### config.mk
export PLATFORM = ihp-sg13g2
export DESIGN_NAME = subbytes_dma
export DESIGN_NICKNAME = d
export VERILOG_FILES = /design/src/rtl/subbytes_dma.sv
export SDC_FILE = /design/constraint.sdc
export NUM_CORES = 1
export LEC_CHECK = 0
export ABC_AREA = 1
export BUFFER_PORTS_ARGS = -buffer_cell sg13g2_buf_2
export CORE_AREA = 24 24 185 188
export CTS_BUF_LIST = sg13g2_buf_8
export DETAILED_ROUTE_END_ITERATION = 7
export DIE_AREA = 0 0 209 212
export GPL_ROUTABILITY_DRIVEN = 0
export GPL_TIMING_DRIVEN = 0
export PLACE_DENSITY_LB_ADDON = 0.1
export SLEW_MARGIN = 30
export SYNTH_ARGS = -nofsm -noshare
export SYNTH_HDL_FRONTEND = slang
export SYNTH_SLANG_ARGS = --single-unit
### constraint.sdc
create_clock -name clk -period 7 [get_ports clk]
set_input_delay 0.35 -clock clk [delete_from_list [all_inputs] [get_ports clk]]
set_output_delay 0.35 -clock clk [all_outputs]
set_load 0.02 [all_outputs]
### src/rtl/subbytes_dma.sv
// AES SubBytes DMA: reads each source word, replaces every byte through the
// memory-resident S-box and writes the result out. Optional macro: SUBBYTES_ADDKEY_EN.
module subbytes_dma #(
  parameter logic [31:0] SBOX_BASE = 32'h0000_0200,
  parameter int          NUM_WORDS = 4
) (
  input  logic        clk,
  input  logic        reset,
  input  logic        start,
  input  logic [31:0] src_addr,
  input  logic [31:0] dst_addr,
`ifdef SUBBYTES_ADDKEY_EN
  input  logic [31:0] key_addr,
`endif
  output logic        busy,
  output logic        done,
  output logic        mem_we,
  output logic        mem_re,
  output logic [31:0] mem_addr,
  output logic [31:0] mem_wdata,
  input  logic [31:0] mem_rdata,
  output logic [2:0]  state_dbg
);

  // start is a one-cycle request honoured only while idle (busy=0); done pulses
  // for exactly one cycle after the last destination write has been issued.
  typedef enum logic [2:0] {
    S_IDLE = 3'd0,
    S_RD   = 3'd1,
    S_LK   = 3'd2,
    S_WR   = 3'd3,
    S_DONE = 3'd4
`ifdef SUBBYTES_ADDKEY_EN
    , S_KEY = 3'd5
`endif
  } state_t;

  localparam logic [5:0]  LAST_CNT     = 6'(NUM_WORDS - 1);
  localparam logic [31:0] SBOX_ALIGNED = {SBOX_BASE[31:2], 2'b00};

  state_t      state_q, state_d;
  logic [5:0]  cnt_q, cnt_d;
  logic [1:0]  idx_q, idx_d;
  logic [31:0] word_q, word_d;
  logic [31:0] res_q, res_d;
  logic [31:0] src_q, src_d;
  logic [31:0] dst_q, dst_d;
`ifdef SUBBYTES_ADDKEY_EN
  logic [31:0] key_q, key_d;
`endif

  logic [31:0] word_off;
  logic [7:0]  lk_byte;

  assign word_off  = {24'b0, cnt_q, 2'b00};
  assign lk_byte   = word_q[{idx_q, 3'b000} +: 8];
  assign state_dbg = state_q;

  always_ff @(posedge clk) begin
    if (reset) begin
      state_q <= S_IDLE;
      cnt_q   <= '0;
      idx_q   <= '0;
      word_q  <= '0;
      res_q   <= '0;
      src_q   <= '0;
      dst_q   <= '0;
`ifdef SUBBYTES_ADDKEY_EN
      key_q   <= '0;
`endif
    end else begin
      state_q <= state_d;
      cnt_q   <= cnt_d;
      idx_q   <= idx_d;
      word_q  <= word_d;
      res_q   <= res_d;
      src_q   <= src_d;
      dst_q   <= dst_d;
`ifdef SUBBYTES_ADDKEY_EN
      key_q   <= key_d;
`endif
    end
  end

  always_comb begin
    state_d   = state_q;
    cnt_d     = cnt_q;
    idx_d     = idx_q;
    word_d    = word_q;
    res_d     = res_q;
    src_d     = src_q;
    dst_d     = dst_q;
`ifdef SUBBYTES_ADDKEY_EN
    key_d     = key_q;
`endif
    busy      = 1'b1;
    done      = 1'b0;
    mem_we    = 1'b0;
    mem_re    = 1'b0;
    mem_addr  = '0;
    mem_wdata = '0;

    case (state_q)
      S_IDLE: begin
        busy = 1'b0;
        if (start) begin
          src_d   = {src_addr[31:2], 2'b00};
          dst_d   = {dst_addr[31:2], 2'b00};
`ifdef SUBBYTES_ADDKEY_EN
          key_d   = {key_addr[31:2], 2'b00};
`endif
          cnt_d   = '0;
          state_d = S_RD;
        end
      end
      S_RD: begin
        mem_re   = 1'b1;
        mem_addr = src_q + word_off;
        word_d   = mem_rdata;
        idx_d    = 2'd3;
`ifdef SUBBYTES_ADDKEY_EN
        state_d  = S_KEY;
`else
        state_d  = S_LK;
`endif
      end
`ifdef SUBBYTES_ADDKEY_EN
      S_KEY: begin
        mem_re   = 1'b1;
        mem_addr = key_q + word_off;
        word_d   = word_q ^ mem_rdata;
        state_d  = S_LK;
      end
`endif
      // One table lookup per byte, most significant byte first.
      S_LK: begin
        mem_re   = 1'b1;
        mem_addr = SBOX_ALIGNED + {22'b0, lk_byte, 2'b00};
        res_d[{idx_q, 3'b000} +: 8] = mem_rdata[7:0];
        idx_d    = idx_q - 2'd1;
        if (idx_q == 2'd0) state_d = S_WR;
      end
      S_WR: begin
        mem_we    = 1'b1;
        mem_addr  = dst_q + word_off;
        mem_wdata = res_q;
        if (cnt_q == LAST_CNT) begin
          state_d = S_DONE;
        end else begin
          cnt_d   = cnt_q + 6'd1;
          state_d = S_RD;
        end
      end
      S_DONE: begin
        done    = 1'b1;
        state_d = S_IDLE;
      end
      default: state_d = S_IDLE;
    endcase
  end

endmodule

After elaboration in Yosys (flattened, before gate mapping)
Cells that the tools add are included.
{ "word_totals": {"regBits": 135, "wordCells": 47} }
{ "op_classes": {"addsub": 6, "eq_ne": 8, "n_shift": 3, "mux": 15, "n_reduce_logical": 8} }
{ "ops": {"columns": ["cell", "count"], "rows": [
  ["$pmux 32 s3", 1],
  ["$add 32x8->32", 2],
  ["$bwmux 32", 1],
  ["$mux 32", 1],
  ["$shift 8x7->32 const A", 1],
  ["$shiftx 32x6->8", 1],
  ["$shiftx 8x7->32", 1],
  ["$mux 6", 2],
  ["$pmux 3 s4", 1],
  ["$pmux 6 s2", 1],
  ["$add 10x10->11 const A", 1],
  ["$mux 3", 3],
  ["$neg 5->7", 1],
  ["$add 6x1->6 const B", 1],
  ["$eq 3x2->1 const B", 2],
  ["$eq 6x2->1 const B", 1],
  ["$ne 2x2->1 const B", 3],
  ["$mux 1", 4],
  ["$pmux 2 s2", 1],
  ["$reduce_and 2->1", 2],
  ["$reduce_bool 2->1", 2],
  ["$eq 3x1->1 const B", 1],
  ["$eq 3x3->1 const B", 1],
  ["$logic_not 3->1", 1],
  ["other kinds (4)", 4]
]} }

Depth between registers and ports, before layout
Gate-level depths: netlist of run 1.
{ "depth": {"depth_word": 3, "depth_mapped": 21, "ltp_nobuf": 19} }

Worst setup path before layout of run 1
Ideal clock, no wire load.
{ "synth_timing": {"path_kind": "register to output", "start": "register state_q[1], in the netlist state_dbg[1]", "end": "output port mem_addr[29]", "t_arrival_ns": 2.437, "required_time_ns": 6.650, "setup_slack_ns": 4.213, "path_stages_with_launch": 20, "path_buffers": 3, "cell_sequence": "dfrbpq_1 buf_8 nand3_1 buf_4 nand2_2 nand3_1 o21ai_1 nand2_2 nand2_2 nand3_1 nand2_2 nand4_1 nor3_2 nand4_1 nor3_2 nand4_1 buf_4 nor2_1 a21oi_1 nor3_1"} }
{ "synth_via": {"elab_chain_len": 2, "word_cells_on_any_way": 4} }
{ "synth_rtl": {"columns": ["element", "line_no", "text"], "rows": [
  ["start: declaration", "41", "state_t state_q, state_d;"],
  ["start signal: assignment", "72", "state_q <= state_d;"],
  ["$eq 3x2->1 or $eq 3x1->1 (tied branches)", "103", "case (state_q)"],
  ["$pmux 32 s3 *", "103", null],
  ["end: declaration", "19", "output logic [31:0] mem_addr,"]
]} }
Every way passes the cells marked *; elsewhere a longest branch is shown, timed or not.

Worst setup path after layout of run 1
{ "layout_timing": {"start": "register state_q[1], in the netlist state_dbg[1]", "end": "output port mem_addr[30]"} }
Same word-level chain as after synthesis.

==> results of run 1 <==
-- power breakdown --
part,switching [mW],total [mW],internal (mW)
Clock,0.257,0.771,0.514
Sequential,0.0242,1.18,1.15
Combinational,0.185,0.280,0.0951
Total,0.466,2.23,1.76
-- flip-flops by register name, summed over array words and instances, names as in the netlist --
| signal | count |
|---|---|
| word_q | 32 |
| state_dbg | 3 |
| idx_q | 2 |
| src_q | 30 |
| dst_q | 30 |
| res_q | 32 |
| cnt_q | 6 |
-- layout by cell type, fill, tap and decap left out, drive strengths merged, types with 19 or more instances in the layout --
cell type    n
nor3        20
inv        168
nand2       77
a21oi      147
dfrbpq     135
tiehi      135
nand3       19
o21ai      166
buf        325
nor2        67
-- cell usage after synthesis --
cell	instances	area (sq um)
o21ai_1	166	1510
inv_1	161	876
a21oi_1	147	1330
dfrbpq_1	135	6610
nand2_1	72	523
nor2_1	67	486
buf_1	54	392
nand3_1	19	172
nor3_1	17	154
a22oi_1	15	163
nor2b_1	14	127
nand2b_1	10	90.7
nand2_2	5	54.4
a21o_1	3	38.1
nand4_1	3	32.7
nor3_2	3	49.0
and3_1	2	25.4
buf_4	2	29.0
nor4_1	2	21.8
a221oi_1	1	14.5
and2_1	1	9.07
buf_2	1	9.07
buf_8	1	23.6
nor2b_2	1	12.7
or2_1	1	9.07
tiehi	1	7.26
tielo	1	7.26
-- kinds of logic after synthesis --
logic type | share of synthesized area [%]
AOI/OAI and AO/OA | 23.9
buffers and inverters | 10.4
and+or+nand+nor | 13.8
DFF | 51.7
other | 0.114
-- routing by layer --
metal,global-route usage (%),wire (um)
Metal4,0,718
Metal5,0,0
Metal3,15.8,15000
Metal2,23.5,16800
-- through the flow --
step,hold WS (ns),std cells,setup WS [ns]
global placement,0.280,1202,3.73
finish,0.211,1314,3.15
floorplan,0.269,1040,4.21
CTS,0.191,1314,3.12
detailed placement,0.282,1258,3.47
global route,0.187,1314,2.83
-- worst register-to-register path, stage by stage, from the launching register on --
cell and delay, ns:
dfrbpq_1 0.19, buf_8 0.09, nand3_1 0.06, buf_4 0.11
buf_1 0.16, buf_1 0.13, buf_1 0.19, buf_1 0.14
buf_1 0.18, buf_1 0.16, buf_1 0.20, buf_1 0.13
buf_1 0.18, buf_1 0.14, buf_1 0.18, inv_1 0.16
nand2_1 0.08, nand2_1 0.12, nand2_1 0.09, nor2_1 0.05
inv_1 0.06, nand3_1 0.08, a21oi_1 0.11
-- path summary, 6_finish.rpt --
| path | endpoint | depth (start not counted) | slack, ns |
|---|---|---|---|
| setup / recovery | mem_addr[30] | 23 | 3.15 |
| hold / removal | word_q[11] | 3 | 0.21 |
| setup reg to reg | cnt_q[3] | 22 | 3.89 |
| hold reg to reg | res_q[28] | 2 | 0.29 |
-- final cells by class --
| type | count | area [sq um] | share of cell area, % |
|---|---|---|---|
| flip-flops and latches | 135 | 6610 | 39.3 |
| tie cells | 137 | 994 | 5.91 |
| clock inverters | 7 | 38.1 | 0.226 |
| clock buffers | 49 | 1160 | 6.87 |
| inverters | 161 | 876 | 5.21 |
| plain buffers | 58 | 454 | 2.70 |
| repair buffers | 218 | 1880 | 11.1 |
| multi-input cells | 549 | 4820 | 28.7 |
==> flow_summary_export.csv, run 1 <==
group,metric,value,unit
run_status,status,"complete, but fails checks",
run_status,violations,"fanout limit",
floorplan,die_w,209,um
clock_tree,path_clk_slew,0.02,ns
floorplan,io_pins,170,
pwr,power-per-cell-area,132,mW/mm^2
clock_tree,numCtsBuffers,49,
synthesis,ys_ff_latch,135,
grt,gr-total-overflow,0,
timing,setup_viol,0,
timing,drv_fanout,1,
timing,post-route-period-util,54.9,%
worst_setup_path,cpMostUsedCell,"buf_1",
cells_and_area,area_delta_synth_final,31.7,%
clock_tree,clockBufferDepth,3,
timing,slew_violations,0,
cells_and_area,antenna_cells,0,
clock_tree,cts_sinks,135,
routing,routedWlPerCell,24.7,um
worst_setup_path,critPathTopFamily,"buffers and inverters",
synthesis,yosysWarnings,1,
floorplan,rows,42,
worst_setup_path,r2r_start,"state_dbg[1]",
clock_tree,clk_latency,0.30,ns
worst_setup_path,worstSetupEndpointType,"output port",
worst_setup_path,path_max_fanout,8,
pwr,p_leak,622,nW
grt,first_global_vias,7188,
cells_and_area,drive_above_1_share,17.0,%
timing,rsz0062_at_grt,"no",
place,dp_hpwl,26200,um
synthesis,synth.avg_cell_area,14.1,sq um
synthesis,ys_types,27,
floorplan,dieHeight,212,um
clock_tree,cts_tree,"done",
grt,grt_pass1_wl,48700,um
cells_and_area,utilization,65.9,%
synthesis,netlist_area,0.0128,sq mm
clock_tree,cts_setup_buffers,0,
worst_setup_path,start_kind,"register",
floorplan,initial_core_util,50.1,%
synthesis,synthCells,905,
pwr,finalPower,2.23,mW
clock_tree,cts_max_level,5,
min_path,hold_class,"input port to register",
worst_setup_path,startpoint,"state_dbg[1]",
timing,slew_headroom,86.6,%
grt,grt_max_degree,17,
routing,drc,0,
worst_setup_path,worst-path-buf-inv,17,
flow_run,drv_cap,0,
grt,track_usage,9.61,%
worst_setup_path,worstPathCellList,"buf_8 > nand3_1 > buf_4 > buf_1 > buf_1 > buf_1 > buf_1 > buf_1 > buf_1 > buf_1 > buf_1 > buf_1 > buf_1 > buf_1 > buf_1 > buf_1 > nand2_1 > o21ai_1 > inv_1 > nand2_2 > nand2_1 > a21oi_1 > buf_2",
min_path,worstHoldStart,"mem_rdata[11]",
pwr,peakVddDrop,2.41,mV
cells_and_area,nets,1408,
routing,routed_wirelength,32500,um
worst_setup_path,crit_type,"register to output port",
place,postPlaceCellArea,0.0156,sq mm
cells_and_area,fin_area,0.0168,sq mm
grt,antenna_found_initial,0,
routing,first_pass_iters,4,
clock_tree,cts-root-buf,"buf_8",
floorplan,dieArea,0.0443,sq mm
floorplan,nWellTaps,0,
routing,vias,7005,
timing,hold_viol,0,
clock_tree,cts_hold_buf,0,
timing,fin_crit,3.85,ns
timing,setup_tns,0,ns
worst_setup_path,arrival,3.50,ns
place,io_buffers,162,
floorplan,fp.coreArea,0.0255,sq mm
clock_tree,post_cts_resized,0,
routing,first_iter_violations,338,
synthesis,synth_seq_area_share,51.7,%
worst_setup_path,cp_slowest_stage_delay,0.24,ns
cells_and_area,fill_cells,1412,
timing,worst_pin_slew,0.337,ns
routing,via_per_inst,5.33,
worst_setup_path,critPathSlowestCell,"buf_1",
worst_setup_path,cp.required,6.65,ns
routing,antenna_left,0,
timing,fmax,260,MHz
timing,skew,0.00471,ns
Note: power is estimated with default switching activity, not from simulation.
==> run 2: changes to the inputs <==
Clock period 7 ns to 3.7 ns, I/O delays scaled along.
==> run 2 against run 1 <==
The flow still finishes with violations (fanout limit). Non-clock buffer count increased by 5. Flip-flop and latch count unchanged. Combinational power increased by 89%. Core utilization increased by 0.23 points. Wire length about the same. Power increased by 89%. Global-route usage unchanged. Clock-buffer cell count unchanged. Hold slack got worse by 0.17 ns. Die area unchanged. Sequential power increased by 88%. Sequential share of layout area decreased by 0.13 points.
==> flow_summary_export.csv, run 2 (same netlist as run 1, synthesis figures left out) <==
group,metric,value,unit
run_status,status,"complete, but fails checks",
run_status,violations,"fanout limit",
floorplan,io_pins,170,
cells_and_area,utilization,66.2,%
routing,drc,0,
clock_tree,numCtsBuffers,49,
worst_setup_path,arrival,3.23,ns
routing,routedWlPerCell,24.6,um
floorplan,nWellTaps,0,
cells_and_area,layout_common_cells,"inv_1 (168), buf_2 (167), o21ai_1 (166)",
timing,slew_headroom,89.9,%
min_path,min_to,"dst_q[12]",
clock_tree,cts_sinks,135,
floorplan,die_w,209,um
grt,track_usage,9.61,%
pwr,p_int,3.33,mW
worst_setup_path,rrSetupSlack,0.82,ns
cells_and_area,fin_area,0.0169,sq mm
worst_setup_path,cp.required,3.51,ns
routing,via_per_inst,5.30,
timing,fin_crit,3.42,ns
pwr,peakVddDrop,4.24,mV
floorplan,dieArea,0.0443,sq mm
min_path,hold_class,"input port to register",
place,postPlaceCellArea,0.0156,sq mm
pwr,p_seq_share,52.8,%
timing,setup_tns,0,ns
floorplan,rows,42,
worst_setup_path,rr_worst_depth,22,
grt,metal4_usage,0,%
timing,setup_viol,0,
pwr,switching_share,20.9,%
min_path,min_path_cells,3,
cells_and_area,nets,1413,
pwr,power-per-cell-area,249,mW/mm^2
pwr,p_leak,619,nW
worst_setup_path,r2r_end,"cnt_q[3]",
clock_tree,cts_max_level,5,
grt,use_metal2,23.5,%
pwr,p_clk_share,34.7,%
floorplan,fp.coreArea,0.0255,sq mm
routing,first_iter_violations,373,
grt,gr-total-overflow,0,
min_path,worstHoldStart,"dst_addr[12]",
cells_and_area,area_delta_synth_final,32.1,%
grt,first_global_vias,7188,
timing,fmax,293,MHz
grt,antenna_found_initial,0,
pwr,combPwrFrac,12.6,%
clock_tree,clockBufferDepth,3,
timing,rsz0062_at_grt,"no",
routing,routed_wirelength,32500,um
routing,vias,6996,
cells_and_area,largestRegisters,"res_q: 32 flops, word_q: 32 flops",
grt,grtUsagemetal3,15.8,%
timing,drv_fanout,1,
floorplan,dieHeight,212,um
place,dp_hpwl,26200,um
flow_run,drv_cap,0,
grt,grt_max_degree,17,
timing,skew,0.00473,ns
timing,worst_pin_slew,0.253,ns
grt,busiest_layer,"Metal2",
cells_and_area,final_common_cell,"inv_1",
clock_tree,cts_hold_buf,0,
worst_setup_path,r2r_start,"state_dbg[1]",
cells_and_area,drive_above_1_share,17.4,%
routing,antenna_left,0,
place,io_buffers,162,
worst_setup_path,path_max_fanout,8,
clock_tree,cts-root-buf,"buf_8",
worst_setup_path,start_kind,"register",
floorplan,initial_core_util,50.1,%
clock_tree,cts_tree,"done",
timing,post-route-period-util,92.3,%
timing,hold_viol,0,
worst_setup_path,worstSetupEndpointType,"output port",
timing,slew_violations,0,
cells_and_area,antenna_cells,0,
grt,grt_pass1_wl,48700,um
routing,first_pass_iters,4,
clock_tree,clk_latency,0.30,ns
worst_setup_path,crit_type,"register to output port",
clock_tree,path_clk_slew,0.03,ns
pwr,p_sw,0.882,mW
run 2: cell count changes in the layout (fill, tap and decap cells not counted):
cell,delta
buf_2,+4
buf_4,+2
buf_1,-1
run 2: final cells by class:
| type | instances | area, sq um |
|---|---|---|
| sequential | 135 | 6610 |
| timing repair buffer | 223 | 1930 |
| tie | 137 | 994 |
| multi-input combinational | 549 | 4820 |
| buffer | 58 | 454 |
| clock buffer | 49 | 1160 |
| fill | 1411 | 8640 |
| clock inverter | 7 | 38.1 |
| inverter | 161 | 876 |
run 2: worst max-delay path, stage by stage, from the launching register on:
cell and delay [ns]:
dfrbpq_1 0.20, buf_8 0.09, nand3_1 0.11, buf_4 0.11, buf_1 0.14, nand2_2 0.08
nand3_1 0.18, o21ai_1 0.22, nand2_2 0.08, nand2_2 0.04, nand3_1 0.12, nand2_2 0.08
nand4_1 0.13, buf_4 0.13, nor3_2 0.12, nand4_1 0.14, buf_4 0.11, nor3_2 0.13
nand4_1 0.14, buf_4 0.13, nor3_2 0.13, nand2_2 0.08, nand2_1 0.04, nor2b_2 0.09
buf_2 0.11
run 2: power by group through the flow:
stage               Sequential [mW]  Clock [mW]  Combinational [mW]
floorplan                      2.23           0               0.318
global placement               2.24           0               0.480
detailed placement             2.24           0               0.524
CTS                            2.22        1.47               0.527
global route                   2.23        1.54               0.592
finish                         2.22        1.46               0.529
run 2: worst max path at each step:
| stage | endpoint | depth (start not counted) | slack [ns] | from |
|---|---|---|---|---|
| 2_1_floorplan | mem_addr[29] | 19 | 1.08 | state_dbg[1] |
| 3_3_place_gp | mem_addr[31] | 21 | 0.60 | state_dbg[1] |
| 3_5_place_dp | mem_addr[30] | 23 | 0.33 | state_dbg[1] |
| 4_1_cts | mem_addr[31] | 22 | 0.04 | state_dbg[1] |
| 5_1_grt | mem_addr[30] | 23 | 0.02 | state_dbg[2] |
| 6_report | mem_addr[31] | 24 | 0.28 | state_dbg[1] |
run 2: per-layer routing:
| layer | up-vias | wire length, um |
|---|---|---|
| Metal5 | - | 1 |
| Metal4 | 2 | 748 |
| Metal3 | 141 | 15000 |
| Metal2 | 3113 | 16700 |
| Metal1 | 3740 | - |
run 2: timing repair:
item                                    CTS  global route
pin swaps                                 0             2
resized for setup                         1             3
endpoints found under the setup margin    1            25
setup buffers                             0             5
cloned                                    0             0
run 2: stage by stage:
stage	power (mW)	worst slack (ns)	hold WS, ns	cells
floorplan	2.54	1.08	0.269	1040
global placement	2.72	0.600	0.280	1202
detailed placement	2.76	0.333	0.282	1258
CTS	4.22	0.0371	0.0261	1314
global route	4.37	0.0179	0.0223	1319
finish	4.21	0.284	0.0446	1319
